==> src/rtl/alu_pkg.sv <==
// Shared types and helpers for the ALU, its opcode decoder and the ALU arbiter.
package alu_pkg;

    localparam int unsigned ALU_W  = 32;
    localparam int unsigned OP_W   = 3;
    localparam int unsigned NPORTS = 2;

    typedef enum logic [OP_W-1:0] {
        OP_AND = 3'b000,
        OP_OR  = 3'b001,
        OP_ADD = 3'b010,
        OP_SUB = 3'b110,
        OP_SLT = 3'b111
    } alu_op_t;

    typedef enum logic {
        IDLE = 1'b0,
        HOLD = 1'b1
    } arb_state_t;

    // True for the five opcodes the ALU implements; 011/100/101 are reserved.
    function automatic bit op_legal(input logic [OP_W-1:0] op);
        case (op)
            OP_AND, OP_OR, OP_ADD, OP_SUB, OP_SLT: return 1'b1;
            default:                               return 1'b0;
        endcase
    endfunction

endpackage

==> src/rtl/alu.sv <==
// Combinational 32-bit ALU; reserved opcodes produce X and must be trapped upstream.
module alu
    import alu_pkg::*;
(
    input  logic [OP_W-1:0]  op,
    input  logic [ALU_W-1:0] a,
    input  logic [ALU_W-1:0] b,
    output logic [ALU_W-1:0] y
);

    // Opcode decode and datapath; SLT is an unsigned compare.
    always_comb begin
        y = 'x;
        case (op)
            OP_AND: y = a & b;
            OP_OR:  y = a | b;
            OP_ADD: y = a + b;
            OP_SUB: y = a - b;
            OP_SLT: y = {{(ALU_W-1){1'b0}}, (a < b)};
            default: y = 'x;
        endcase
    end

endmodule

==> src/rtl/rr_arb2.sv <==
// Two-way grant: a lone requester wins, contention goes round-robin or to port 0.
module rr_arb2 #(
    parameter int unsigned RR_EN = 1
) (
    input  logic [1:0] valid,
    input  logic       rr_last,
    output logic       gnt,
    output logic       gnt_any
);

    // Pick the winning port index.
    always_comb begin
        gnt_any = |valid;
        gnt     = 1'b0;
        if (valid == 2'b11) begin
            gnt = (RR_EN != 0) ? ~rr_last : 1'b0;
        end else begin
            gnt = valid[1] & ~valid[0];
        end
    end

endmodule

==> src/rtl/alu_arbiter.sv <==
// Shares one ALU between two requesters with a single tagged, registered response.
module alu_arbiter
    import alu_pkg::*;
#(
    parameter int unsigned DW    = 32,
    parameter int unsigned RR_EN = 1
) (
    input  logic                   clk,
    input  logic                   reset,
    input  logic [1:0]             req_valid,
    output logic [1:0]             req_ready,
    input  logic [1:0][OP_W-1:0]   req_op,
    input  logic [1:0][DW-1:0]     req_a,
    input  logic [1:0][DW-1:0]     req_b,
    output logic                   rsp_valid,
    input  logic                   rsp_ready,
    output logic                   rsp_id,
    output logic [DW-1:0]          rsp_data,
    output logic                   rsp_err
);

    arb_state_t          state;
    logic                rr_last;
    logic                gnt;
    logic                gnt_any;
    logic                can_accept;
    logic                accept;
    logic [OP_W-1:0]     sel_op;
    logic [DW-1:0]       sel_a;
    logic [DW-1:0]       sel_b;
    logic [DW-1:0]       alu_y;

    rr_arb2 #(.RR_EN(RR_EN)) u_arb (
        .valid   (req_valid),
        .rr_last (rr_last),
        .gnt     (gnt),
        .gnt_any (gnt_any)
    );

    // Operand mux for the granted port feeding the shared ALU.
    always_comb begin
        sel_op = req_op[gnt];
        sel_a  = req_a[gnt];
        sel_b  = req_b[gnt];
    end

    alu u_alu (
        .op (sel_op),
        .a  (sel_a),
        .b  (sel_b),
        .y  (alu_y)
    );

    // Accept when the response slot is empty or retiring this edge; only the winner sees ready.
    always_comb begin
        can_accept = (state == IDLE) || rsp_ready;
        accept     = gnt_any && can_accept && !reset;
        req_ready  = 2'b00;
        if (accept) begin
            req_ready[gnt] = 1'b1;
        end
    end

    // Response register, FSM and fairness pointer.
    always_ff @(posedge clk) begin
        if (reset) begin
            state     <= IDLE;
            rsp_valid <= 1'b0;
            rsp_id    <= 1'b0;
            rsp_data  <= '0;
            rsp_err   <= 1'b0;
            rr_last   <= 1'b1;
        end else if (accept) begin
            state     <= HOLD;
            rsp_valid <= 1'b1;
            rsp_id    <= gnt;
            if (op_legal(sel_op)) begin
                rsp_data <= alu_y;
                rsp_err  <= 1'b0;
            end else begin
                rsp_data <= '0;
                rsp_err  <= 1'b1;
            end
            if (req_valid == 2'b11) begin
                rr_last <= gnt;
            end
        end else if ((state == HOLD) && rsp_ready) begin
            state     <= IDLE;
            rsp_valid <= 1'b0;
        end
    end

endmodule

==> config.mk <==
export PLATFORM = asap7
export DESIGN_NAME = alu_arbiter
export DESIGN_NICKNAME = d
export VERILOG_FILES = /design/src/rtl/alu_pkg.sv /design/src/rtl/alu.sv /design/src/rtl/rr_arb2.sv /design/src/rtl/alu_arbiter.sv
export SDC_FILE = /design/constraint.sdc
export NUM_CORES = 1
export LEC_CHECK = 0
export ABC_AREA = 1
export ABC_CLOCK_PERIOD_IN_PS = 1350
export BUFFER_PORTS_ARGS = -buffer_cell BUFx2_ASAP7_75t_R
export CORE_AREA = 1 1 16.9 17.1
export CORNER = WC
export CTS_BUF_LIST = BUFx2_ASAP7_75t_R BUFx4_ASAP7_75t_R BUFx8_ASAP7_75t_R
export DETAILED_ROUTE_END_ITERATION = 6
export DIE_AREA = 0 0 17.9 18.1
export PLACE_DENSITY = 0.84
export SLEW_MARGIN = 20
export SYNTH_ARGS = -nofsm -noshare
export SYNTH_HDL_FRONTEND = slang
export SYNTH_SLANG_ARGS = --single-unit
==> constraint.sdc <==
# times in ps, capacitances in fF
create_clock -name clk -period 1350 [get_ports clk]
set_input_delay 405 -clock clk [delete_from_list [all_inputs] [get_ports clk]]
set_output_delay 405 -clock clk [all_outputs]
set_load 1 [all_outputs]
==> asap7_excerpts/config.mk <==
# Excerpt of asap7/config.mk
# A value set with ?= is a default, which the design's own settings replace.
export DONT_USE_CELLS          = *x1p*_ASAP7* *xp*_ASAP7*
export DONT_USE_CELLS          += SDF* ICG*
export PLACE_DENSITY ?= 0.60
export MIN_ROUTING_LAYER       ?= M2
export MIN_CLK_ROUTING_LAYER   ?= M4
export MAX_ROUTING_LAYER       ?= M7
==> asap7_excerpts/tech.lef <==
# Excerpt of asap7/lef/asap7_tech_1x_201209.lef
LAYER M2
  TYPE ROUTING ;
  DIRECTION HORIZONTAL ;
  WIDTH 0.018 ;
  PITCH 0.045 0.036 ;
END M2
LAYER M3
  TYPE ROUTING ;
  DIRECTION VERTICAL ;
  PITCH 0.036 ;
  WIDTH 0.018 ;
END M3
LAYER M4
  TYPE ROUTING ;
  DIRECTION HORIZONTAL ;
  PITCH 0.048 ;
  WIDTH 0.024 ;
END M4
LAYER M5
  TYPE ROUTING ;
  DIRECTION VERTICAL ;
  PITCH 0.048 ;
  WIDTH 0.024 ;
END M5
LAYER M6
  TYPE ROUTING ;
  DIRECTION HORIZONTAL ;
  PITCH 0.064 ;
  WIDTH 0.032 ;
END M6
LAYER M7
  TYPE ROUTING ;
  DIRECTION VERTICAL ;
  PITCH 0.064 ;
  WIDTH 0.032 ;
  TYPE ROUTING ;
  DIRECTION VERTICAL ;
END M7
# Excerpt of asap7/lef/asap7sc7p5t_28_R_1x_220121a.lef
SITE asap7sc7p5t
  CLASS CORE ;
  SIZE 0.054 BY 0.270 ;
END asap7sc7p5t
==> asap7_excerpts/setRC.tcl <==
# Excerpt of asap7/setRC.tcl
# Resistance in kohm and capacitance in fF, per um of wire. Final timing uses extracted values instead.
set_layer_rc -layer M2 -resistance 4.62311E-02 -capacitance 1.84542E-01
set_layer_rc -layer M3 -resistance 3.63251E-02 -capacitance 1.53955E-01
set_layer_rc -layer M4 -resistance 2.03083E-02 -capacitance 1.89434E-01
set_layer_rc -layer M5 -resistance 1.93005E-02 -capacitance 1.71593E-01
set_layer_rc -layer M6 -resistance 1.18619E-02 -capacitance 1.76146E-01
set_layer_rc -layer M7 -resistance 1.25311E-02 -capacitance 1.47030E-01
set_wire_rc -signal -resistance 3.23151E-02 -capacitance 1.73323E-01
set_wire_rc -clock -resistance 5.13971E-02 -capacitance 1.44549E-01
==> asap7_excerpts/cells.lib <==
/* Parts of the Liberty data used for synthesis and timing (excerpt, values as in the source).
   Cells: for some kinds of gate, the type with the most instances after synthesis of run 1. Some
   cells of the worst setup path after synthesis of run 1 are included. Some of that path's arcs
   have their delay table, in full. Further tables are examples, with their first few index points
   only. Units and nominal conditions, the same in each file, are given once. Everything else is
   left out. */
/* asap7/lib/NLDM/asap7sc7p5t_AO_RVT_SS_nldm_211120.lib.gz */
library (asap7sc7p5t_AO_RVT_SS_nldm_211120) {
  delay_model : table_lookup;
  capacitive_load_unit (1,ff);
  leakage_power_unit : "1pW";
  time_unit : "1ps";
  voltage_unit : "1V";
  nom_temperature : 100;
  nom_voltage : 0.63;
  operating_conditions (PVT_0P63V_100C) {
    process : 1;
    temperature : 100;
    voltage : 0.63;
  }
  power_lut_template (power_template_7x7_x1) {
    variable_1 : input_transition_time;
    variable_2 : total_output_net_capacitance;
  }
  cell (AOI21x1_ASAP7_75t_R) {
    area : 0.11664;
    leakage_power () {
      value : 1808.77;
    }
    pin (Y) {
      direction : output;
      function : "(!A1 * !B) + (!A2 * !B)";
      internal_power () {
        related_pin : "B";
        when : "(!A1 * !A2)";
        rise_power (power_template_7x7_x1) {
          index_1 ("5, 10, 20");
          index_2 ("0.36, 0.72");
          values ( \
            "0.200652, 0.203109", \
            "0.197194, 0.198497", \
            "0.193203, 0.194486" \
          );
        }
      }
    }
    pin (A1) {
      direction : input;
      capacitance : 1.02945;
      rise_capacitance : 1.02081;
      fall_capacitance : 1.02945;
    }
    pin (A2) {
      direction : input;
      capacitance : 0.885352;
      rise_capacitance : 0.885352;
      fall_capacitance : 0.883103;
    }
    pin (B) {
      direction : input;
      capacitance : 1.06635;
      rise_capacitance : 1.06635;
      fall_capacitance : 1.06424;
    }
  }
}
/* asap7/lib/NLDM/asap7sc7p5t_INVBUF_RVT_SS_nldm_220122.lib.gz */
library (asap7sc7p5t_INVBUF_RVT_SS_nldm_211120) {
  lu_table_template (delay_template_7x7_x1) {
    variable_1 : input_net_transition;
    variable_2 : total_output_net_capacitance;
  }
  cell (BUFx2_ASAP7_75t_R) {
    area : 0.0729;
    pin (Y) {
      direction : output;
      function : "A";
      timing () {
        related_pin : "A";
        timing_sense : positive_unate;
        timing_type : combinational;
        cell_rise (delay_template_7x7_x1) {
          index_1 ("5, 10, 20, 40, 80, 160, 320");
          index_2 ("1.44, 2.88, 5.76, 11.52, 23.04, 46.08, 92.16");
          values ( \
            "24.4071, 29.7048, 39.3654, 58.0474, 95.0163, 168.819, 316.285", \
            "26.3042, 31.6256, 41.1868, 59.9505, 96.839, 170.67, 318.201", \
            "29.897, 35.1704, 44.8399, 63.53, 100.531, 174.337, 321.807", \
            "36.702, 41.9959, 51.6744, 70.2806, 107.291, 181.112, 328.579", \
            "46.8935, 52.3365, 62.1418, 80.8792, 117.768, 191.583, 339.081", \
            "60.9308, 66.7068, 76.5867, 95.437, 132.318, 205.994, 353.48", \
            "79.8397, 86.3696, 96.8407, 115.442, 152.355, 226.391, 373.977" \
          );
        }
      }
    }
    pin (A) {
      direction : input;
      capacitance : 0.5065;
      rise_capacitance : 0.5065;
      fall_capacitance : 0.506375;
    }
  }
  cell (INVx1_ASAP7_75t_R) {
    area : 0.04374;
    leakage_power () {
      value : 707.158;
    }
    pin (Y) {
      direction : output;
      function : "!A";
    }
    pin (A) {
      direction : input;
      capacitance : 0.578766;
      rise_capacitance : 0.578766;
      fall_capacitance : 0.578112;
    }
  }
}
/* asap7/lib/NLDM/asap7sc7p5t_OA_RVT_SS_nldm_211120.lib.gz */
library (asap7sc7p5t_OA_RVT_SS_nldm_211120) {
  cell (OAI21x1_ASAP7_75t_R) {
    area : 0.11664;
    leakage_power () {
      value : 1909.21;
    }
    pin (Y) {
      direction : output;
      function : "(!A1 * !A2) + (!B)";
    }
    pin (A1) {
      direction : input;
      capacitance : 1.02824;
      rise_capacitance : 1.02824;
      fall_capacitance : 1.01848;
    }
    pin (A2) {
      direction : input;
      capacitance : 0.874367;
      rise_capacitance : 0.874367;
      fall_capacitance : 0.872499;
    }
    pin (B) {
      direction : input;
      capacitance : 1.16756;
      rise_capacitance : 1.16664;
      fall_capacitance : 1.16756;
    }
  }
}
/* asap7/lib/NLDM/asap7sc7p5t_SIMPLE_RVT_SS_nldm_211120.lib.gz */
library (asap7sc7p5t_SIMPLE_RVT_SS_nldm_211120) {
  lu_table_template (delay_template_7x7_x1) {
    variable_1 : input_net_transition;
    variable_2 : total_output_net_capacitance;
  }
  cell (AND2x2_ASAP7_75t_R) {
    area : 0.08748;
    pin (Y) {
      direction : output;
      function : "(A * B)";
      timing () {
        related_pin : "B";
        timing_sense : positive_unate;
        timing_type : combinational;
        cell_rise (delay_template_7x7_x1) {
          index_1 ("5, 10, 20, 40, 80, 160, 320");
          index_2 ("1.44, 2.88, 5.76, 11.52, 23.04, 46.08, 92.16");
          values ( \
            "27.9971, 33.6814, 43.6938, 62.556, 99.6417, 173.513, 321.044", \
            "29.6422, 35.3243, 45.3045, 64.2141, 101.282, 175.126, 322.664", \
            "32.8624, 38.5289, 48.544, 67.4141, 104.511, 178.392, 325.949", \
            "39.1545, 44.7979, 54.791, 73.6516, 110.788, 184.788, 332.309", \
            "48.3686, 54.1786, 64.3634, 83.3068, 120.4, 194.307, 341.884", \
            "61.0362, 67.081, 77.093, 96.362, 133.583, 207.427, 354.98", \
            "77.367, 84.0879, 94.6544, 113.627, 150.68, 225.064, 372.528" \
          );
        }
      }
    }
    pin (A) {
      direction : input;
      capacitance : 0.447496;
      rise_capacitance : 0.447496;
      fall_capacitance : 0.437154;
    }
    pin (B) {
      direction : input;
      capacitance : 0.490388;
      rise_capacitance : 0.489888;
      fall_capacitance : 0.490388;
    }
  }
  cell (NAND2x1_ASAP7_75t_R) {
    area : 0.08748;
    leakage_power () {
      value : 1019.9;
    }
    pin (Y) {
      direction : output;
      function : "(!A) + (!B)";
    }
    pin (A) {
      direction : input;
      capacitance : 0.924899;
      rise_capacitance : 0.924899;
      fall_capacitance : 0.89242;
    }
    pin (B) {
      direction : input;
      capacitance : 0.924444;
      rise_capacitance : 0.924352;
      fall_capacitance : 0.924444;
    }
  }
  cell (NOR2x1_ASAP7_75t_R) {
    area : 0.08748;
    leakage_power () {
      value : 1352.53;
    }
    pin (Y) {
      direction : output;
      function : "(!A * !B)";
    }
    pin (A) {
      direction : input;
      capacitance : 0.940205;
      rise_capacitance : 0.913092;
      fall_capacitance : 0.940205;
    }
    pin (B) {
      direction : input;
      capacitance : 0.955654;
      rise_capacitance : 0.955654;
      fall_capacitance : 0.953931;
    }
  }
}
* The excerpt's cells in the synthesized netlist of run 1
** Cells by type
- INVx1 :: number 282, area of all instances 12.335 µm²
- NOR2x1 :: number 247, area of all instances 21.608 µm²
- AOI21x1 :: number 226, area of all instances 26.361 µm²
- NAND2x1 :: number 209, area of all instances 18.283 µm²
- OAI21x1 :: number 203, area of all instances 23.678 µm²
- AND2x2 :: number 59, area of all instances 5.161 µm²
- BUFx2 :: number 31, area of all instances 2.260 µm²
- other types (22) :: number 261, area of all instances 38.287 µm²
- total :: number 1518, area of all instances 147.972 µm²

* Slew, load and delay along the worst setup path after synthesis of run 1
No wires, ideal clock.
** Launch
- Kind :: input -> output
- Input arrival :: 405.0 ps
** Arcs
- BUFx6f :: arc A -> Y, edge in and out rise -> rise, input transition 0.0 ps, fanout 10, load 8.81 fF, cell delay 25.9 ps, arrival at the output 430.9 ps
- BUFx2 :: arc A -> Y, edge in and out rise -> rise, input transition 27.0 ps, fanout 10, load 9.69 fF, cell delay 60.0 ps, arrival at the output 490.9 ps
- BUFx2 :: arc A -> Y, edge in and out rise -> rise, input transition 73.8 ps, fanout 10, load 9.63 fF, cell delay 73.1 ps, arrival at the output 564.0 ps
- NOR2x1 :: arc B -> Y, edge in and out rise -> fall, input transition 74.1 ps, fanout 1, load 0.94 fF, cell delay 29.0 ps, arrival at the output 593.0 ps
- NOR2x1 :: arc A -> Y, edge in and out fall -> rise, input transition 28.3 ps, fanout 8, load 5.42 fF, cell delay 50.8 ps, arrival at the output 643.8 ps
- AND2x2 :: arc B -> Y, edge in and out rise -> rise, input transition 83.0 ps, fanout 1, load 1.00 fF, cell delay 47.1 ps, arrival at the output 690.8 ps
** End of the path
- Arrival :: 690.8 ps
- Required time :: 945.0 ps
- Path slack :: 254.2 ps

==> metrics.txt, run 1 <==
# TYPE chip_impl_metric gauge
chip_impl_info{name="status",value="finished, final reports clean"} 1
chip_impl_metric{name="clkLatencyLatePin",unit="ps"} 88
chip_impl_metric{name="shortest_clock_period_the_worst_path_allows_after_layout",unit="ps"} 1156
chip_impl_metric{name="synth-async-reset-ratio",unit=""} 0
chip_impl_metric{name="crit_required",unit="ps"} 945
chip_impl_info{name="yosys.cell_count.top_type",value="INVx1_ASAP7_75t_R"} 1
chip_impl_metric{name="io_pins",unit=""} 176
chip_impl_metric{name="power.net_switching",unit="mW"} 0.116
chip_impl_metric{name="timing.final.max_slew_violations",unit=""} 0
chip_impl_info{name="path_cells",value="BUFx2 > NOR2x1 > INVx1 > NOR2x1 > AND2x2 > BUFx2"} 1
chip_impl_metric{name="postCtsSetupRepairBufs",unit=""} 0
chip_impl_info{name="grt_setup_unrepaired",value="no"} 1
chip_impl_metric{name="grt_pass1_vias",unit=""} 11900
chip_impl_metric{name="yosysWarnings",unit=""} 1
chip_impl_metric{name="grt-ovfl-total",unit=""} 0
chip_impl_metric{name="pwr-share-comb",unit=""} 0.793
chip_impl_metric{name="die_h",unit="um"} 18.1
chip_impl_info{name="critPathTopFamily",value="simple AND/OR/NAND/NOR gates"} 1
chip_impl_metric{name="timing.critical_path.buf_inv",unit=""} 3
chip_impl_metric{name="synth.ff_latch_count",unit=""} 36
chip_impl_metric{name="timing.final.hold_violations",unit=""} 0
chip_impl_metric{name="placement.cell_area",unit="um2"} 162
chip_impl_info{name="clockRootBuffer",value="BUFx4_ASAP7_75t_R"} 1
chip_impl_metric{name="relSlewSlack",unit=""} 0.274
chip_impl_info{name="timing.setup.critical_path_class",value="input pin to output port"} 1
chip_impl_metric{name="final_ant_viol_nets",unit=""} 0
chip_impl_metric{name="drt-initial-drc-count",unit=""} 180
chip_impl_info{name="synthTopCellsByArea",value="AOI21x1_ASAP7_75t_R (18%), OAI21x1_ASAP7_75t_R (16%), NOR2x1_ASAP7_75t_R (15%)"} 1
chip_impl_metric{name="cap_viol_max_count",unit=""} 0
chip_impl_metric{name="placement.io_buffers",unit=""} 175
chip_impl_metric{name="worst_hold_slack",unit="ps"} 103
chip_impl_info{name="hp-class",value="register to register"} 1
chip_impl_metric{name="switching_share",unit=""} 0.549
chip_impl_metric{name="setup_tns",unit="ps"} 0
chip_impl_metric{name="cell_area_after_synthesis",unit="um2"} 148
chip_impl_metric{name="htree_levels",unit=""} 2
chip_impl_metric{name="skew",unit="ps"} 7.78
chip_impl_metric{name="seq_area_frac_synth",unit=""} 0.0709
chip_impl_metric{name="post-route-cell-area",unit="um2"} 164
chip_impl_info{name="critPathSlowestCell",value="BUFx2_ASAP7_75t_R"} 1
chip_impl_metric{name="critPathMaxFanout",unit=""} 16
chip_impl_info{name="tritoncts_clock_tree",value="built"} 1
chip_impl_metric{name="clkPwrFrac",unit=""} 0.075
chip_impl_metric{name="placementRows",unit=""} 59
chip_impl_metric{name="netlist-cell-type-count",unit=""} 29
chip_impl_metric{name="post_cts_hold_buffer_count",unit=""} 0
chip_impl_metric{name="num_vias",unit=""} 12800
chip_impl_metric{name="power-per-cell-area",unit="nW/um2"} 1290
chip_impl_info{name="synth_ff_type",value="DFFHQNx1_ASAP7_75t_R"} 1
chip_impl_metric{name="routed-wl-m3",unit="um"} 1690
chip_impl_metric{name="wire_length_of_the_first_global_routing_pass",unit="um"} 5860
chip_impl_metric{name="report.final.setup_viol",unit=""} 0
chip_impl_metric{name="drt-m2-wl",unit="um"} 1240
chip_impl_metric{name="routed_wl",unit="um"} 3740
chip_impl_metric{name="core_region_area",unit="um2"} 252
chip_impl_info{name="synthTopCellsByCount",value="INVx1_ASAP7_75t_R (282), NOR2x1_ASAP7_75t_R (247), AOI21x1_ASAP7_75t_R (226)"} 1
chip_impl_info{name="worstSetupStartpointType",value="input pin"} 1
chip_impl_metric{name="drtPass1Iterations",unit=""} 4
chip_impl_metric{name="syn-mean-instance-area",unit="um2"} 0.0975
chip_impl_metric{name="synth_net_count",unit=""} 1659
chip_impl_metric{name="globalRouteTotalUtil",unit=""} 0.140
chip_impl_metric{name="floorplan.initialDensity",unit=""} 0.587
chip_impl_metric{name="syn-instance-count",unit=""} 1518
chip_impl_metric{name="route.detailed.drc",unit=""} 0
chip_impl_metric{name="cts_inserted_buffers",unit=""} 5
chip_impl_metric{name="largest_net_degree_at_the_start_of_global_routing",unit=""} 46
chip_impl_metric{name="antenna-diode-count",unit=""} 0
chip_impl_metric{name="post-synth-top-area-fraction",unit=""} 0.178
chip_impl_metric{name="detailedPlacementHpwl",unit="um"} 3330
chip_impl_metric{name="area_growth",unit="%"} 10.5
chip_impl_info{name="synth_largest_area_cell",value="AOI21x1_ASAP7_75t_R"} 1
chip_impl_metric{name="drt-wirelength-per-cell",unit="um"} 2.08
chip_impl_metric{name="viasPerCell",unit=""} 7.14
chip_impl_metric{name="tightestPinTransition",unit="ps"} 232
chip_impl_info{name="end_kind",value="output port"} 1
chip_impl_metric{name="drive_above_1_share",unit=""} 0.220
chip_impl_metric{name="cts.repair.resized",unit=""} 0
chip_impl_metric{name="sequentialPowerShare",unit=""} 0.132
chip_impl_metric{name="worst_ir_drop_vdd",unit="uV"} 613
chip_impl_metric{name="clk_pin_slew",unit="ps"} 38
chip_impl_metric{name="fmax",unit="MHz"} 865
chip_impl_metric{name="nets",unit=""} 1819
chip_impl_metric{name="floorplan_die_area",unit="um2"} 324
chip_impl_metric{name="die_width",unit="um"} 17.9
chip_impl_metric{name="gp_congestion",unit=""} 0.673
chip_impl_metric{name="cp_peak_stage_delay",unit="ps"} 80
chip_impl_metric{name="min_period_over_period",unit=""} 0.856
chip_impl_metric{name="internal-power",unit="mW"} 0.0935
chip_impl_metric{name="cts_max_path_buffers",unit=""} 2
chip_impl_metric{name="m4_wirelength",unit="um"} 655
chip_impl_metric{name="cellLeakagePower",unit="nW"} 1690
chip_impl_metric{name="count_of_clock_tree_sinks",unit=""} 36
chip_impl_metric{name="timing.critical_path.arrival",unit="ps"} 751
cell families after synthesis:
kind of cell             Yosys count  synth area share
buffers and inverters            326             0.108
flip-flops                        36            0.0709
adder cells (fa/ha/maj)            7           0.00719
AO/OA/AOI/OAI                    525             0.405
XOR/XNOR                          65            0.0705
AND/OR/NAND/NOR                  559             0.339
power by group through the flow:
| stage | Clock [mW] | Sequential [mW] | Combinational (mW) |
|---|---|---|---|
| final | 0.0159 | 0.0278 | 0.167 |
| after global routing | 0.0165 | 0.0278 | 0.174 |
| after CTS | 0.0157 | 0.0278 | 0.166 |
| after detailed placement | 0 | 0.0288 | 0.165 |
| after global placement | 0 | 0.0288 | 0.163 |
| after floorplan | 0 | 0.0288 | 0.140 |
worst paths after layout:
path                start           end  slack (ps)  cells after the start
min reg2reg  rsp_data[27]  rsp_data[27]         103                      3
max                 reset  req_ready[0]         194                      6
max reg2reg       rr_last   rsp_data[4]         513                     13
min          rsp_data[27]  rsp_data[27]         103                      3
state kept, by name (all words and copies together), names as in the netlist:
register,count
rsp_data,32
rr_last,1
rsp_err,1
rsp_id,1
state,1
per-stage QoR:
step           power [mW]  utilization  std cells  worst slack, ps
3_3_place_gp        0.192        0.643       1785              195
2_1_floorplan       0.169            -       1518              254
5_1_grt             0.219        0.649       1797              176
6_report            0.211        0.649       1797              194
3_5_place_dp        0.194        0.644       1787              184
4_1_cts             0.209        0.647       1795              197
worst register-to-register path, delay by kind of cell, from the launching register on:
| kind | cells | stage delay (ps) |
|---|---|---|
| compound gates | 6 | 224 |
| flops | 1 | 103 |
| simple gates | 3 | 229 |
| buf+inv | 4 | 273 |
area by class of cell:
cell class	count	area, um2
Multi-Input combinational cell	1156	122
Clock buffer	5	0.510
Sequential cell	36	10.5
Clock inverter	3	0.219
Inverter	282	12.3
Tap cell	118	3.44
Fill cell	1430	88.5
Timing Repair Buffer	197	14.9
layer usage:
layer  GRT usage  vias up  share of wire
M1             -     5139              -
M2         0.326     6571           0.33
M3         0.271      994           0.45
M4        0.0541      135           0.18
M5        0.0341        0          0.040
M6             0        0              0
M7             0        -              0
cell usage in the layout (no fill, tap or decap), types with 36 or more instances in the layout:
master                netlist  routed
NAND2x1_ASAP7_75t_R       209     209
DFFHQNx1_ASAP7_75t_R       36      36
BUFx2_ASAP7_75t_R          31     187
XOR2x2_ASAP7_75t_R         50      50
AND2x2_ASAP7_75t_R         59      59
AO21x1_ASAP7_75t_R         53      53
AOI21x1_ASAP7_75t_R       226     226
OAI21x1_ASAP7_75t_R       203     203
NOR2x1_ASAP7_75t_R        247     247
INVx1_ASAP7_75t_R         282     281
Note: power is estimated with default switching activity, not from simulation.
==> inputs of run 2 (changes only) <==
--- a/config.mk
+++ b/config.mk
@@ -8,12 +8,14 @@
 export ABC_AREA = 1
 export ABC_CLOCK_PERIOD_IN_PS = 1350
 export BUFFER_PORTS_ARGS = -buffer_cell BUFx2_ASAP7_75t_R
-export CORE_AREA = 1 1 16.9 17.1
+export CELL_PAD_IN_SITES_DETAIL_PLACEMENT = 1
+export CELL_PAD_IN_SITES_GLOBAL_PLACEMENT = 1
+export CORE_AREA = 1 1 18.7 18.9
 export CORNER = WC
 export CTS_BUF_LIST = BUFx2_ASAP7_75t_R BUFx4_ASAP7_75t_R BUFx8_ASAP7_75t_R
 export DETAILED_ROUTE_END_ITERATION = 6
-export DIE_AREA = 0 0 17.9 18.1
-export PLACE_DENSITY = 0.84
+export DIE_AREA = 0 0 19.7 19.9
+export PLACE_DENSITY = 0.9
 export SLEW_MARGIN = 20
 export SYNTH_ARGS = -nofsm -noshare
 export SYNTH_HDL_FRONTEND = slang
==> metrics.txt, run 2 (same netlist as run 1, synthesis figures left out) <==
# TYPE chip_impl_metric gauge
chip_impl_metric{name="min_period_over_period",unit=""} 0.861
chip_impl_metric{name="report.final.setup_viol",unit=""} 0
chip_impl_info{name="final_common_cell",value="INVx1_ASAP7_75t_R"} 1
chip_impl_info{name="status",value="finished, final reports clean"} 1
chip_impl_metric{name="nets",unit=""} 1817
chip_impl_metric{name="largest_reg_flops",unit=""} 32
chip_impl_metric{name="postCtsSetupRepairBufs",unit=""} 0
chip_impl_metric{name="route.detailed.drc",unit=""} 0
chip_impl_metric{name="critPathMaxFanout",unit=""} 45
chip_impl_metric{name="core_region_area",unit="um2"} 315
chip_impl_metric{name="globalRouteTotalUtil",unit=""} 0.135
chip_impl_metric{name="relSlewSlack",unit=""} 0.271
chip_impl_metric{name="drive_above_1_share",unit=""} 0.219
chip_impl_metric{name="cap_viol_max_count",unit=""} 0
chip_impl_metric{name="worst_ir_drop_vdd",unit="uV"} 461
chip_impl_metric{name="timing.critical_path.arrival",unit="ps"} 757
chip_impl_metric{name="global_route.usage.m3",unit=""} 0.276
chip_impl_metric{name="shortest_clock_period_the_worst_path_allows_after_layout",unit="ps"} 1162
chip_impl_metric{name="cellLeakagePower",unit="nW"} 1680
chip_impl_metric{name="tightestPinTransition",unit="ps"} 233
chip_impl_metric{name="clkLatencyLatePin",unit="ps"} 83
chip_impl_metric{name="cts.repair.resized",unit=""} 0
chip_impl_metric{name="io_pins",unit=""} 176
chip_impl_metric{name="globalRoutem4Util",unit=""} 0.0445
chip_impl_metric{name="crit_required",unit="ps"} 945
chip_impl_metric{name="cts_inserted_buffers",unit=""} 5
chip_impl_metric{name="die_h",unit="um"} 19.9
chip_impl_metric{name="final_ant_viol_nets",unit=""} 0
chip_impl_metric{name="htree_levels",unit=""} 2
chip_impl_metric{name="num_vias",unit=""} 13100
chip_impl_metric{name="m4_wirelength",unit="um"} 603
chip_impl_metric{name="placement.io_buffers",unit=""} 175
chip_impl_metric{name="floorplan_die_area",unit="um2"} 392
chip_impl_metric{name="grt-ovfl-total",unit=""} 0
chip_impl_metric{name="drtPass1Iterations",unit=""} 4
chip_impl_metric{name="routed-wl-m3",unit="um"} 2030
chip_impl_metric{name="groute.layer.m2.usage",unit=""} 0.302
chip_impl_metric{name="timing.final.hold_violations",unit=""} 0
chip_impl_metric{name="viasPerCell",unit=""} 7.22
chip_impl_metric{name="clk_pin_slew",unit="ps"} 34
chip_impl_metric{name="wire_length_of_the_first_global_routing_pass",unit="um"} 6650
chip_impl_info{name="end_kind",value="output port"} 1
chip_impl_metric{name="power-per-cell-area",unit="nW/um2"} 1300
chip_impl_info{name="layout.cells.most_common_list",value="INVx1_ASAP7_75t_R (281), NOR2x1_ASAP7_75t_R (247), AOI21x1_ASAP7_75t_R (226), NAND2x1_ASAP7_75t_R (209), OAI21x1_ASAP7_75t_R (203)"} 1
chip_impl_metric{name="drt-m2-wl",unit="um"} 1500
chip_impl_info{name="registers.top_by_ff_count",value="rsp_data"} 1
chip_impl_metric{name="gp_congestion",unit=""} 0.681
chip_impl_metric{name="fmax",unit="MHz"} 861
chip_impl_info{name="worstSetupStartpointType",value="input pin"} 1
chip_impl_metric{name="drt-wirelength-per-cell",unit="um"} 2.36
chip_impl_info{name="tritoncts_clock_tree",value="built"} 1
chip_impl_metric{name="grt_pass1_vias",unit=""} 12800
chip_impl_metric{name="floorplan.initialDensity",unit=""} 0.470
chip_impl_info{name="gr-max-usage-layer",value="M2"} 1
chip_impl_metric{name="worst_hold_slack",unit="ps"} 103
chip_impl_metric{name="antenna-diode-count",unit=""} 0
chip_impl_metric{name="detailedPlacementHpwl",unit="um"} 3840
chip_impl_metric{name="cts_max_path_buffers",unit=""} 2
chip_impl_metric{name="routed_wl",unit="um"} 4280
chip_impl_metric{name="largest_net_degree_at_the_start_of_global_routing",unit=""} 46
chip_impl_info{name="hp-class",value="register to register"} 1
chip_impl_info{name="clockRootBuffer",value="BUFx4_ASAP7_75t_R"} 1
chip_impl_metric{name="timing.final.max_slew_violations",unit=""} 0
chip_impl_metric{name="placementRows",unit=""} 66
chip_impl_metric{name="die_width",unit="um"} 19.7
chip_impl_metric{name="post_cts_hold_buffer_count",unit=""} 0
chip_impl_metric{name="area_growth",unit="%"} 10.6
chip_impl_info{name="grt_setup_unrepaired",value="no"} 1
chip_impl_metric{name="skew",unit="ps"} 6.43
chip_impl_metric{name="setup_tns",unit="ps"} 0
chip_impl_info{name="timing.setup.critical_path_class",value="input pin to output port"} 1
chip_impl_metric{name="drt-initial-drc-count",unit=""} 205
chip_impl_metric{name="count_of_clock_tree_sinks",unit=""} 36
## run 2: final timing paths
kind | depth (start not counted) | to | slack [ps] | start
worst min-delay path | 3 | rsp_data[29] | 103 | rsp_data[29]
worst min register to register | 3 | rsp_data[29] | 103 | rsp_data[29]
worst max register to register | 13 | rsp_data[23] | 491 | rr_last
worst max-delay path | 6 | req_ready[0] | 188 | req_valid[1]
## run 2: through the flow
step                utilization  power [mW]  setup WS, ps  cells  cell area [um2]
finish                    0.520       0.213           188   1809              164
global route              0.520       0.221           179   1809              164
CTS                       0.520       0.212           194   1809              164
detailed placement        0.518       0.197           186   1801              163
global placement          0.517       0.194           198   1799              163
floorplan                     -       0.169           254   1518              148
## run 2: critical path: stages
cell and delay, ps:
BUFx3_ASAP7_75t_R 22, BUFx5_ASAP7_75t_R 90, NOR2x1_ASAP7_75t_R 71, NOR2x1_ASAP7_75t_R 72
AND2x2_ASAP7_75t_R 53, BUFx2_ASAP7_75t_R 30
## run 2: area by class of cell
type,count,area [um2]
fill,2637,151
inverter,282,12.3
sequential,36,10.5
tap,132,3.85
multi-input combinational,1156,122
timing repair buffer,195,14.7
clock inverter,3,0.219
clock buffer,5,0.510
## run 2: where the power goes
part	total, mW	internal [mW]	switching, mW
Combinational	0.170	0.0603	0.108
Sequential	0.0278	0.0272	0.000550
Clock	0.0153	0.00594	0.00933
Total	0.213	0.0934	0.118
## run 2: layer usage
metal  up-vias  part of all wire
M6           2                 0
M1        5135                 -
M2        6964              0.35
M4         117              0.14
M5           2             0.033
M7           -           0.00023
M3         840              0.47
==> inputs of run 3 (changes only) <==
--- a/config.mk
+++ b/config.mk
@@ -10,11 +10,11 @@
 export BUFFER_PORTS_ARGS = -buffer_cell BUFx2_ASAP7_75t_R
 export CELL_PAD_IN_SITES_DETAIL_PLACEMENT = 1
 export CELL_PAD_IN_SITES_GLOBAL_PLACEMENT = 1
-export CORE_AREA = 1 1 18.7 18.9
+export CORE_AREA = 2 2 24.8 16
 export CORNER = WC
 export CTS_BUF_LIST = BUFx2_ASAP7_75t_R BUFx4_ASAP7_75t_R BUFx8_ASAP7_75t_R
 export DETAILED_ROUTE_END_ITERATION = 6
-export DIE_AREA = 0 0 19.7 19.9
+export DIE_AREA = 0 0 26.8 18
 export PLACE_DENSITY = 0.9
 export SLEW_MARGIN = 20
 export SYNTH_ARGS = -nofsm -noshare
==> metrics.txt, run 3 (same netlist as run 1, synthesis figures left out) <==
# TYPE chip_impl_metric gauge
chip_impl_metric{name="cts.repair.resized",unit=""} 0
chip_impl_metric{name="placement.io_buffers",unit=""} 175
chip_impl_metric{name="globalRouteTotalUtil",unit=""} 0.115
chip_impl_info{name="rr_endpoint",value="rsp_data[0]"} 1
chip_impl_metric{name="nets",unit=""} 1819
chip_impl_metric{name="clk_pin_slew",unit="ps"} 23
chip_impl_metric{name="grt-ovfl-total",unit=""} 0
chip_impl_metric{name="viasPerCell",unit=""} 7.57
chip_impl_metric{name="power-per-cell-area",unit="nW/um2"} 1350
chip_impl_metric{name="clkLatencyLatePin",unit="ps"} 67
chip_impl_metric{name="post_cts_hold_buffer_count",unit=""} 0
chip_impl_metric{name="largest_reg_flops",unit=""} 32
chip_impl_info{name="timing.setup.critical_path_class",value="input pin to output port"} 1
chip_impl_metric{name="antenna-diode-count",unit=""} 0
chip_impl_metric{name="worst_ir_drop_vdd",unit="uV"} 626
chip_impl_metric{name="fin_total_pwr",unit="mW"} 0.220
chip_impl_metric{name="shortest_clock_period_the_worst_path_allows_after_layout",unit="ps"} 1123
chip_impl_metric{name="largest_net_degree_at_the_start_of_global_routing",unit=""} 44
chip_impl_metric{name="cts_max_path_buffers",unit=""} 2
chip_impl_metric{name="final_critical_path_setup_slack",unit="ps"} 227
chip_impl_metric{name="timing.critical_path.arrival",unit="ps"} 718
chip_impl_info{name="worstSetupStartpointType",value="input pin"} 1
chip_impl_metric{name="drive_above_1_share",unit=""} 0.220
chip_impl_info{name="hp-class",value="register to register"} 1
chip_impl_info{name="worst_hold_path.endpoint",value="rsp_data[15]"} 1
chip_impl_metric{name="finalNonFillerCells",unit=""} 1781
chip_impl_metric{name="timing.final.max_slew_violations",unit=""} 0
chip_impl_metric{name="routed_wl",unit="um"} 4720
chip_impl_metric{name="crit_required",unit="ps"} 945
chip_impl_info{name="layout.cells.most_common_list",value="INVx1_ASAP7_75t_R (281), NOR2x1_ASAP7_75t_R (247), AOI21x1_ASAP7_75t_R (226), NAND2x1_ASAP7_75t_R (209), OAI21x1_ASAP7_75t_R (203)"} 1
chip_impl_metric{name="num_vias",unit=""} 13500
chip_impl_metric{name="post-route-cell-area",unit="um2"} 163
chip_impl_info{name="hold_path.startpoint",value="rsp_data[15]"} 1
chip_impl_metric{name="reg2regPathDepth",unit=""} 15
chip_impl_metric{name="gp_congestion",unit=""} 0.638
chip_impl_metric{name="detailedPlacementHpwl",unit="um"} 4220
chip_impl_info{name="critPathSlowestCell",value="BUFx2_ASAP7_75t_R"} 1
chip_impl_metric{name="cp_peak_stage_delay",unit="ps"} 71
chip_impl_metric{name="placementRows",unit=""} 51
chip_impl_metric{name="skew",unit="ps"} 2.75
chip_impl_metric{name="filler_cell_count",unit=""} 2524
chip_impl_metric{name="cts_inserted_buffers",unit=""} 5
chip_impl_metric{name="drt-initial-drc-count",unit=""} 198
chip_impl_metric{name="area_growth",unit="%"} 10.4
chip_impl_metric{name="core_region_area",unit="um2"} 313
chip_impl_metric{name="number_of_cells_in_the_design_after_placement",unit=""} 1773
chip_impl_metric{name="placement.cell_area",unit="um2"} 162
chip_impl_metric{name="dp_slack",unit="ps"} 171
chip_impl_metric{name="timing.final.hold_violations",unit=""} 0
chip_impl_metric{name="drtPass1Iterations",unit=""} 4
chip_impl_metric{name="drt-wirelength-per-cell",unit="um"} 2.65
chip_impl_metric{name="report.final.setup_viol",unit=""} 0
chip_impl_metric{name="tightestPinTransition",unit="ps"} 250
chip_impl_metric{name="relSlewSlack",unit=""} 0.220
chip_impl_info{name="clockRootBuffer",value="BUFx8_ASAP7_75t_R"} 1
chip_impl_metric{name="grt_pass1_vias",unit=""} 12500
chip_impl_metric{name="cap_viol_max_count",unit=""} 0
chip_impl_metric{name="r2r_setup_slack",unit="ps"} 518
chip_impl_info{name="end_kind",value="output port"} 1
chip_impl_info{name="path_cells",value="BUFx2 > NOR2x1 > INVx1 > NOR2x1 > AND2x2 > BUFx2"} 1
chip_impl_metric{name="hold_depth",unit=""} 3
chip_impl_metric{name="setup_tns",unit="ps"} 0
chip_impl_metric{name="htree_levels",unit=""} 2
chip_impl_metric{name="die_h",unit="um"} 18
chip_impl_metric{name="die_width",unit="um"} 26.8
chip_impl_metric{name="final_ant_viol_nets",unit=""} 0
chip_impl_metric{name="critPathMaxFanout",unit=""} 14
chip_impl_info{name="tritoncts_clock_tree",value="built"} 1
chip_impl_info{name="final_common_cell",value="INVx1_ASAP7_75t_R"} 1
chip_impl_metric{name="cellLeakagePower",unit="nW"} 1690
chip_impl_info{name="grt_setup_unrepaired",value="no"} 1
chip_impl_metric{name="min_period_over_period",unit=""} 0.832
chip_impl_metric{name="wire_length_of_the_first_global_routing_pass",unit="um"} 7050
chip_impl_info{name="status",value="finished, final reports clean"} 1
chip_impl_metric{name="count_of_clock_tree_sinks",unit=""} 36
chip_impl_info{name="regToRegStartpoint",value="rr_last"} 1
chip_impl_metric{name="floorplan_die_area",unit="um2"} 482
chip_impl_metric{name="route.detailed.drc",unit=""} 0
chip_impl_metric{name="fmax",unit="MHz"} 891
chip_impl_metric{name="postCtsSetupRepairBufs",unit=""} 0
chip_impl_metric{name="floorplan.initialDensity",unit=""} 0.473
chip_impl_metric{name="io_pins",unit=""} 176
chip_impl_info{name="registers.top_by_ff_count",value="rsp_data"} 1
## run 3: cell count changes in the layout (fill, tap and decap cells not counted), moves of 2 or more
| cell | change |
|---|---|
| BUFx4_ASAP7_75t_R | -5 |
| BUFx8_ASAP7_75t_R | +5 |
| BUFx5_ASAP7_75t_R | -2 |
| BUFx2_ASAP7_75t_R | +4 |
## run 3: routing by layer
metal | GRT usage | wire (um) | up-vias | share of wire
M1 | - | - | 5139 | -
M2 | 0.285 | 1770 | 7175 | 0.37
M6 | 0 | 7 | 0 | 0.0015
M5 | 0.0186 | 129 | 6 | 0.027
M4 | 0.0659 | 955 | 121 | 0.20
M7 | 0 | 0 | - | 0
M3 | 0.194 | 1860 | 1049 | 0.39
## run 3: final cells by class
type,count,area (um2),area share
multi-input combinational,1156,122,0.744
timing repair buffer,197,14.9,0.0913
inverter,282,12.3,0.0756
sequential,36,10.5,0.0643
tap,102,2.97,0.0182
clock buffer,6,0.948,0.00580
clock inverter,2,0.131,0.000803
## run 3: worst max path at each step
stage               depth (start not counted)         start  slack, ps           end
floorplan                                   6  req_valid[1]        254  req_ready[0]
global placement                           17  req_valid[0]        196   rsp_data[0]
detailed placement                         17  req_valid[0]        171   rsp_data[0]
CTS                                         6         reset        230  req_ready[0]
global route                               17  req_valid[0]        197   rsp_data[0]
finish                                      6         reset        227  req_ready[0]
## run 3: metrics by stage
stage                     hold WS [ps]  utilization
after global placement             103        0.517
after global routing               107        0.522
after detailed placement           102        0.518
after floorplan                    105            -
after CTS                          104        0.522
final                              103        0.522
## run 3: power by group
| group | internal [mW] | leakage (nW) | switching [mW] | total [mW] |
|---|---|---|---|---|
| logic | 0.0604 | 1580 | 0.110 | 0.172 |
| clock network | 0.0108 | 19.2 | 0.00908 | 0.0199 |
| registers | 0.0274 | 94.3 | 0.000513 | 0.0280 |
## run 3: worst max-delay path, delay by kind of cell
kind	cells	cell delay, ps
and+or+nand+nor	3	168
buffers and inverters	3	140
